**config.mk**
```make
export PLATFORM = ihp-sg13g2
export DESIGN_NAME = write_burst_serializer_flat
export DESIGN_NICKNAME = d
export VERILOG_FILES = /design/src/rtl/ddr3_pkg.sv /design/src/rtl/write_burst_serializer_if.sv /design/src/rtl/write_burst_serializer.sv /design/src/flat_wrapper.sv
export SDC_FILE = /design/constraint.sdc
export NUM_CORES = 1
export LEC_CHECK = 0
export ABC_AREA = 0
export BUFFER_PORTS_ARGS = -buffer_cell sg13g2_buf_2
export CAP_MARGIN = 5
export CORE_UTILIZATION = 60
export DETAILED_ROUTE_END_ITERATION = 10
export GPL_TIMING_DRIVEN = 1
export PLACE_DENSITY = 0.94
export SLEW_MARGIN = 20
export SYNTH_ARGS = -nofsm -noshare
export SYNTH_HDL_FRONTEND = slang
export SYNTH_SLANG_ARGS = --single-unit
```
**constraint.sdc**
```tcl
create_clock -name clk -period 2.55 [get_ports clk]
set_input_delay 0.255 -clock clk [delete_from_list [all_inputs] [get_ports clk]]
set_output_delay 0.255 -clock clk [all_outputs]
set_load 0.02 [all_outputs]
```
**src/rtl/ddr3_pkg.sv**
```systemverilog
`default_nettype none
// ============================================================================
// ddr3_pkg : shared DDR3 write-path types and constants
// Rev 1.0
// ============================================================================
package ddr3_pkg;

  typedef enum logic [1:0] {
    ST_IDLE    = 2'd0,
    ST_WAIT_WL = 2'd1,
    ST_BURST   = 2'd2
  } wr_ser_state_t;

  localparam int C_BL8        = 8;
  localparam int C_BEAT_CNT_W = 4;
  localparam int C_WL_MIN     = 1;
  localparam int C_WL_MAX     = 15;

endpackage : ddr3_pkg
`default_nettype wire

```
**src/rtl/write_burst_serializer_if.sv**
```systemverilog
`default_nettype none
// ============================================================================
// write_burst_serializer_if : data-path handshake plus PHY write-side signals
// Rev 1.0
// ============================================================================
interface write_burst_serializer_if
  import ddr3_pkg::*;
#(
  parameter int DATA_WIDTH = 64,
  parameter int DRAM_WIDTH = 8
);

  logic [DATA_WIDTH-1:0]   write_data;
  logic                    write_data_valid;
  logic                    write_data_ready;
  logic                    wr_start;
  logic [DRAM_WIDTH-1:0]   phy_wr_dq;
  logic                    phy_wr_dm;
  logic                    phy_wr_dqs_en;
  logic [C_BEAT_CNT_W-1:0] phy_burst_cnt;
  logic                    wr_done;
  logic                    wr_underrun;
  logic                    cmd_error;
  logic                    busy;

  modport master (
    output write_data, write_data_valid, wr_start,
    input  write_data_ready, phy_wr_dq, phy_wr_dm, phy_wr_dqs_en,
    input  phy_burst_cnt, wr_done, wr_underrun, cmd_error, busy
  );

  modport slave (
    input  write_data, write_data_valid, wr_start,
    output write_data_ready, phy_wr_dq, phy_wr_dm, phy_wr_dqs_en,
    output phy_burst_cnt, wr_done, wr_underrun, cmd_error, busy
  );

endinterface : write_burst_serializer_if
`default_nettype wire

```
**src/rtl/write_burst_serializer.sv**
```systemverilog
`default_nettype none
// ============================================================================
// write_burst_serializer : one data-path word -> one DDR3 write burst, LSB first
// Rev 1.0
// ============================================================================
module write_burst_serializer
  import ddr3_pkg::*;
#(
  parameter int DATA_WIDTH    = 64,
  parameter int DRAM_WIDTH    = 8,
  parameter int BURST_LENGTH  = C_BL8,
  parameter int WRITE_LATENCY = 5
) (
  input  logic                     clk,
  input  logic                     reset,
  write_burst_serializer_if.slave  bus
);

  localparam int C_LAT_W = $clog2(C_WL_MAX);
  localparam logic [C_BEAT_CNT_W-1:0] C_LAST_BEAT = C_BEAT_CNT_W'(BURST_LENGTH - 1);
  localparam logic [C_LAT_W-1:0]      C_LAT_INIT  =
      (WRITE_LATENCY >= 2) ? C_LAT_W'(WRITE_LATENCY - 2) : '0;

  if (DATA_WIDTH != DRAM_WIDTH * BURST_LENGTH) begin : g_bad_width
    $error("write_burst_serializer: DATA_WIDTH must equal DRAM_WIDTH*BURST_LENGTH");
  end
  if ((WRITE_LATENCY < C_WL_MIN) || (WRITE_LATENCY > C_WL_MAX)) begin : g_bad_wl
    $error("write_burst_serializer: WRITE_LATENCY out of range 1..15");
  end
  if ((BURST_LENGTH < 1) || (BURST_LENGTH > (1 << C_BEAT_CNT_W))) begin : g_bad_bl
    $error("write_burst_serializer: BURST_LENGTH does not fit the beat counter");
  end

  wr_ser_state_t           r_state;
  wr_ser_state_t           w_state_next;
  logic [C_LAT_W-1:0]      r_lat_cnt;
  logic [C_LAT_W-1:0]      w_lat_next;
  logic [C_BEAT_CNT_W-1:0] r_beat_cnt;
  logic [C_BEAT_CNT_W-1:0] w_beat_next;
  logic                    w_enter_burst;
  logic                    w_last_beat;
  logic                    w_accept;
  logic                    w_drop;
  logic                    w_load;
  logic                    w_underrun_next;

  logic [DATA_WIDTH-1:0]   r_hold;
  logic                    r_hold_valid;
  logic [DATA_WIDTH-1:0]   r_shift;
  logic                    r_underrun_flag;
  logic [DRAM_WIDTH-1:0]   r_dq;
  logic                    r_dm;
  logic                    r_dqs_en;
  logic                    r_done;
  logic                    r_underrun_pulse;
  logic                    r_cmd_error;

  // A command is only legal when the PHY is free or about to be free.
  assign w_last_beat     = (r_state == ST_BURST) && (r_beat_cnt == C_LAST_BEAT);
  assign w_accept        = bus.wr_start && ((r_state == ST_IDLE) || w_last_beat);
  assign w_drop          = bus.wr_start && !w_accept;
  assign w_load          = bus.write_data_valid && !r_hold_valid;
  assign w_underrun_next = w_enter_burst ? !r_hold_valid : r_underrun_flag;

  always_ff @(posedge clk) begin
    if (reset) begin
      r_state    <= ST_IDLE;
      r_lat_cnt  <= '0;
      r_beat_cnt <= '0;
    end else begin
      r_state    <= w_state_next;
      r_lat_cnt  <= w_lat_next;
      r_beat_cnt <= w_beat_next;
    end
  end

  always_comb begin
    w_state_next  = r_state;
    w_lat_next    = r_lat_cnt;
    w_beat_next   = r_beat_cnt;
    w_enter_burst = 1'b0;
    case (r_state)
      ST_IDLE: begin
        w_beat_next = '0;
      end
      ST_WAIT_WL: begin
        if (r_lat_cnt == '0) begin
          w_state_next  = ST_BURST;
          w_enter_burst = 1'b1;
          w_beat_next   = '0;
        end else begin
          w_lat_next = r_lat_cnt - 1'b1;
        end
      end
      ST_BURST: begin
        if (w_last_beat) begin
          w_state_next = ST_IDLE;
          w_beat_next  = '0;
        end else begin
          w_beat_next = r_beat_cnt + 1'b1;
        end
      end
      default: begin
        w_state_next = ST_IDLE;
        w_beat_next  = '0;
      end
    endcase
    if (w_accept) begin
      if (WRITE_LATENCY == 1) begin
        w_state_next  = ST_BURST;
        w_enter_burst = 1'b1;
        w_beat_next   = '0;
      end else begin
        w_state_next = ST_WAIT_WL;
        w_lat_next   = C_LAT_INIT;
      end
    end
  end

  always_ff @(posedge clk) begin
    if (reset) begin
      r_hold           <= '0;
      r_hold_valid     <= 1'b0;
      r_shift          <= '0;
      r_underrun_flag  <= 1'b0;
      r_dq             <= '0;
      r_dm             <= 1'b0;
      r_dqs_en         <= 1'b0;
      r_done           <= 1'b0;
      r_underrun_pulse <= 1'b0;
      r_cmd_error      <= 1'b0;
    end else begin
      // Load wins over clear: both only coincide when the hold was already empty.
      if (w_load) begin
        r_hold       <= bus.write_data;
        r_hold_valid <= 1'b1;
      end else if (w_enter_burst) begin
        r_hold_valid <= 1'b0;
      end

      if (w_enter_burst) begin
        r_underrun_flag <= !r_hold_valid;
        if (r_hold_valid) begin
          r_dq    <= r_hold[DRAM_WIDTH-1:0];
          r_shift <= r_hold >> DRAM_WIDTH;
          r_dm    <= 1'b0;
        end else begin
          r_dq    <= '0;
          r_shift <= '0;
          r_dm    <= 1'b1;
        end
      end else if (w_state_next == ST_BURST) begin
        r_dq    <= r_shift[DRAM_WIDTH-1:0];
        r_shift <= r_shift >> DRAM_WIDTH;
      end else begin
        r_dq <= '0;
        r_dm <= 1'b0;
      end

      r_dqs_en         <= (w_state_next == ST_BURST);
      r_done           <= (w_state_next == ST_BURST) && (w_beat_next == C_LAST_BEAT);
      r_underrun_pulse <= (w_state_next == ST_BURST) && (w_beat_next == C_LAST_BEAT)
                          && w_underrun_next;
      r_cmd_error      <= w_drop;
    end
  end

  assign bus.write_data_ready = !r_hold_valid;
  assign bus.phy_wr_dq        = r_dq;
  assign bus.phy_wr_dm        = r_dm;
  assign bus.phy_wr_dqs_en    = r_dqs_en;
  assign bus.phy_burst_cnt    = r_beat_cnt;
  assign bus.wr_done          = r_done;
  assign bus.wr_underrun      = r_underrun_pulse;
  assign bus.cmd_error        = r_cmd_error;
  assign bus.busy             = (r_state != ST_IDLE);

endmodule : write_burst_serializer
`default_nettype wire

```
**src/flat_wrapper.sv**
```systemverilog
// flat-port wrapper written by rule: the top's interface ports become plain ports
module write_burst_serializer_flat import ddr3_pkg::*;
#(
  parameter int DATA_WIDTH    = 64,
  parameter int DRAM_WIDTH    = 8,
  parameter int BURST_LENGTH  = C_BL8,
  parameter int WRITE_LATENCY = 5
)
  (clk, reset, bus_write_data, bus_write_data_valid, bus_wr_start, bus_write_data_ready, bus_phy_wr_dq, bus_phy_wr_dm, bus_phy_wr_dqs_en, bus_phy_burst_cnt, bus_wr_done, bus_wr_underrun, bus_cmd_error, bus_busy);
  write_burst_serializer_if #(.DATA_WIDTH(DATA_WIDTH), .DRAM_WIDTH(DRAM_WIDTH)) bus_i ();
  input  logic clk;
  input  logic reset;
  input wire logic [$bits(bus_i.write_data)-1:0] bus_write_data;
  input wire logic [$bits(bus_i.write_data_valid)-1:0] bus_write_data_valid;
  input wire logic [$bits(bus_i.wr_start)-1:0] bus_wr_start;
  output wire logic [$bits(bus_i.write_data_ready)-1:0] bus_write_data_ready;
  output wire logic [$bits(bus_i.phy_wr_dq)-1:0] bus_phy_wr_dq;
  output wire logic [$bits(bus_i.phy_wr_dm)-1:0] bus_phy_wr_dm;
  output wire logic [$bits(bus_i.phy_wr_dqs_en)-1:0] bus_phy_wr_dqs_en;
  output wire logic [$bits(bus_i.phy_burst_cnt)-1:0] bus_phy_burst_cnt;
  output wire logic [$bits(bus_i.wr_done)-1:0] bus_wr_done;
  output wire logic [$bits(bus_i.wr_underrun)-1:0] bus_wr_underrun;
  output wire logic [$bits(bus_i.cmd_error)-1:0] bus_cmd_error;
  output wire logic [$bits(bus_i.busy)-1:0] bus_busy;
  assign bus_i.write_data = bus_write_data;
  assign bus_i.write_data_valid = bus_write_data_valid;
  assign bus_i.wr_start = bus_wr_start;
  assign bus_write_data_ready = bus_i.write_data_ready;
  assign bus_phy_wr_dq = bus_i.phy_wr_dq;
  assign bus_phy_wr_dm = bus_i.phy_wr_dm;
  assign bus_phy_wr_dqs_en = bus_i.phy_wr_dqs_en;
  assign bus_phy_burst_cnt = bus_i.phy_burst_cnt;
  assign bus_wr_done = bus_i.wr_done;
  assign bus_wr_underrun = bus_i.wr_underrun;
  assign bus_cmd_error = bus_i.cmd_error;
  assign bus_busy = bus_i.busy;
  write_burst_serializer #(.DATA_WIDTH(DATA_WIDTH), .DRAM_WIDTH(DRAM_WIDTH), .BURST_LENGTH(BURST_LENGTH), .WRITE_LATENCY(WRITE_LATENCY)) u_core (.clk(clk), .reset(reset), .bus(bus_i));
endmodule
```
==> summary.txt <==
Worst setup path
  • CP Data Required Time: 2.79 ns
  • WS Path Type: reg2reg
  • Crit path max-delay cell type: o21ai_1
  • Worst-path fanout max: 8
  • Nature of the critical path startpoint: register
  • Critical path's top delay family: buffers and inverters
  • CP endpoint kind: register
  • Count of buffer and inverter cells on the critical path: 2
  • Worst-path cell chain: nand3_1 -> o21ai_1 -> buf_1 -> buf_1 -> nand4_1 -> nand3_1
  • Critical Path Max Stage Delay: 0.31 ns
  • Crit path DAT: 1.82 ns

Final layout
  • Layout cell share with drive strength beyond 1: between 10% and 20%
  • Design area: about 15000 um^2
  • Ant. Diodes: 0
  • Synthesis-to-layout area growth: 28.09%
  • Nets: approximately 1100
  • Layout fillers: slightly below 700

Die
  • Rows: 36
  • Die area: just over 30000 um^2
  • Die width: 176.1 um
  • Die Height: 176.1 um
  • Tapcell Cnt: 0
  • Starting density of the core: between 60 and 70%
  • I/O pin cnt: 87
  • Core Box Area: roughly 19000 um^2

Logic synthesis
  • Synth cell count leaders: nand2_1, dfrbpq_1, a21oi_1
  • Synth cell types: 31
  • Synth Instances: approximately 700
  • Synth top area share: 59.04%
  • Post-synthesis xor/xnor area fraction: 0%
  • Mux cell area share after synthesis: 0%
  • Top_reg_cell synth: dfrbpq_1
  • Top-count cell post-synth: nand2_1
  • Post-synthesis sequential area ratio: around 60%
  • Synth top area cells: dfrbpq_1, nand2_1, a21oi_1
  • Mapped Area: 11950 um^2
  • Synth Register Bits: between 100 and 150
  • Yosys warns: 1
  • Post-synthesis compound-gate area fraction: approximately 9.6%
  • Syn avg cell area: between 15 and 20 um^2
  • Area leader, netlist: dfrbpq_1
  • Post-synthesis simple-gate area fraction: 25.76%
  • Largest family of logic cells by synthesized area: simple AND/OR/NAND/NOR gates

Place
  • Final GP Congestion: between 0.4 and 0.5
  • IO Port Bufs: 86
  • Placed cell areas: 13710 um^2
  • Post-DP HPWL: 17050 um

Timing
  • Final period util: 61.99%
  • Final setup viols: 0
  • RSZ-0062 raised after global routing: no
  • Final count of pins violating max slew: 0
  • Slew HR: between 80% and 90%
  • Count of final hold-check violations: 0
  • TNS Setup: 0 ns
  • Min Tclk post-route: around 1.6 ns
  • Max Fclk: around 0.63 GHz
  • Max-fanout violation count: 1
  • Clk_skew: about 0.0057 ns
  • Actual slew at the worst max-slew pin: about 0.35 ns
  • Worst hold slack: about 0.062 ns

Clock tree
  • Clock Pin Slew Worst Setup and Hold Paths: approximately 0.03 ns
  • CTS buffer count: 49
  • Post_cts resized: 0
  • H-tree depth: 5
  • Skew-Pair Late Insertion Delay: roughly 0.37 ns
  • CTS Hold Buffers Added: 0
  • Root Driver: buf_8
  • CTS Sinks: 144
  • Max Root-Sink Buffers: 3
  • CTS tree: built
  • # Post-CTS Setup Buffers: 0

Power and ir drop
  • Power Density: between 400 and 500 nW/um^2
  • Clk pwr share: between 40% and 50%
  • Leak: 360.1 nW
  • Pint: approximately 5.2 mW
  • Net switching power: approximately 1.1 mW
  • Worst VDD drop: 4580 uV
  • Sw frac: 17.31%
  • Total power: approximately 6.2 mW
  • Comb pwr share: between 5 and 6%
  • Share of power burned in registers: 51.6%

Drt
  • DR iter-0 viols: 370
  • Residual DRC: 0
  • WL final: between 20000 and 25000 um
  • Routed Antenna Nets: 0
  • 1st-pass router iterations: 5
  • DR WL/cell: 24.96 um
  • Via density: just under 6
  • Routed vias: about 5800

GRT
  • Antenna violations before repair: 0
  • First-pass GRT wire length: 39510 um
  • Vias in the first global route: about 6000
  • Global-route usage over all layers: between 10% and 20%
  • Grt Metal3 use: between 10% and 20%
  • GR Util Metal2: between 30% and 40%
  • Largest net degree at the start of global routing: 17
  • GRT overflow: 0
  • GR Util Metal4: around 1.3%
  • GRT Max-Usage Layer: Metal2

Job
  • Max cap viols: 0

Outcome
  • Status: complete, but fails checks
  • Violations in the final reports: max-fanout violations

Min path
  • Hold Path Class: in2reg
-- path summary, 6_finish.rpt --
path	startpoint	to	slack [ns]	depth (start not counted)
setup / recovery	u_core.bus.phy_burst_cnt[1]$_SDFF_PP0_	u_core.r_shift[21]$_SDFFE_PP0P_	0.97	6
hold / removal	bus_write_data[46]	u_core.r_hold[46]$_SDFFE_PP0P_	0.06	3
setup reg to reg	u_core.bus.phy_burst_cnt[1]$_SDFF_PP0_	u_core.r_shift[21]$_SDFFE_PP0P_	0.97	6
hold reg to reg	u_core.r_hold[58]$_SDFFE_PP0P_	u_core.r_hold[58]$_SDFFE_PP0P_	0.30	2
-- cell type report --
| type | instances | area, um^2 | share of cell area, % |
|---|---|---|---|
| Clock buffer | 49 | 1504 | 9.828 |
| Clock inverter | 16 | 87.09 | 0.5691 |
| Inverter | 6 | 32.66 | 0.2134 |
| Multi-Input combinational cell | 478 | 4229 | 27.63 |
| Sequential cell | 144 | 7054 | 46.09 |
| Tie cell | 144 | 1045 | 6.829 |
| Timing Repair Buffer | 164 | 1352 | 8.832 |
-- stage by stage --
step / worst slack (ns) / cells / utilization [%]
global route: 0.8369 / 1001 / 79.97
finish: 0.9693 / 1001 / 79.97
CTS: 1.009 / 1001 / 79.97
detailed placement: 1.044 / 936 / 71.65
global placement: 1.071 / 936 / 71.65
floorplan: 1.430 / 835 / -
-- registers in the layout, summed over array words and instances (netlist names) --
name and flops:
u_core.bus.phy_wr_dm 1, u_core.r_hold_valid 1, u_core.r_lat_cnt 4, u_core.r_state 1
u_core.r_shift 56, u_core.bus.phy_wr_dqs_en 1, u_core.bus.wr_underrun 1, u_core.bus.phy_burst_cnt 4
u_core.r_underrun_flag 1, u_core.bus.phy_wr_dq 8, u_core.r_hold 64, u_core.bus.cmd_error 1
u_core.bus.wr_done 1
-- layout by cell type, fill, tap and decap left out, types with 18 or more instances in the layout --
cell,synthesis,layout
nand2_1,173,173
dfrbpq_1,144,144
tiehi,1,144
buf_2,14,89
a21oi_1,87,87
nand3_1,82,82
buf_1,37,75
nand4_1,41,41
buf_8,6,33
inv_1,6,22
nor3_1,21,21
a21o_1,18,18
-- power groups by stage --
stage / combinational (mW) / clock (mW) / sequential, mW
final: 0.323 / 2.70 / 3.22
after global routing: 0.360 / 2.82 / 3.23
after CTS: 0.312 / 2.71 / 3.22
after detailed placement: 0.302 / 0 / 3.24
after global placement: 0.291 / 0 / 3.24
after floorplan: 0.215 / 0 / 3.23
-- tightest hold or removal path: stages --
cell and delay [ns]:
buf_2 0.06, nand2_1 0.03, a21oi_1 0.05
-- routing by layer --
metal,wire length (um),part of all wire (%),up-vias
Metal5,10,0.040,-
Metal4,1567,6.3,4
Metal3,9378,38,232
Metal2,14030,56,2613
Metal1,-,-,2973
-- cells by family after synthesis --
logic type / count (synthesis)
AND/OR/NAND/NOR: 359
flip-flops: 144
AO/OA/AOI/OAI: 119
buffers and inverters: 69
other: 1
(Power assumes the default switching activity.)
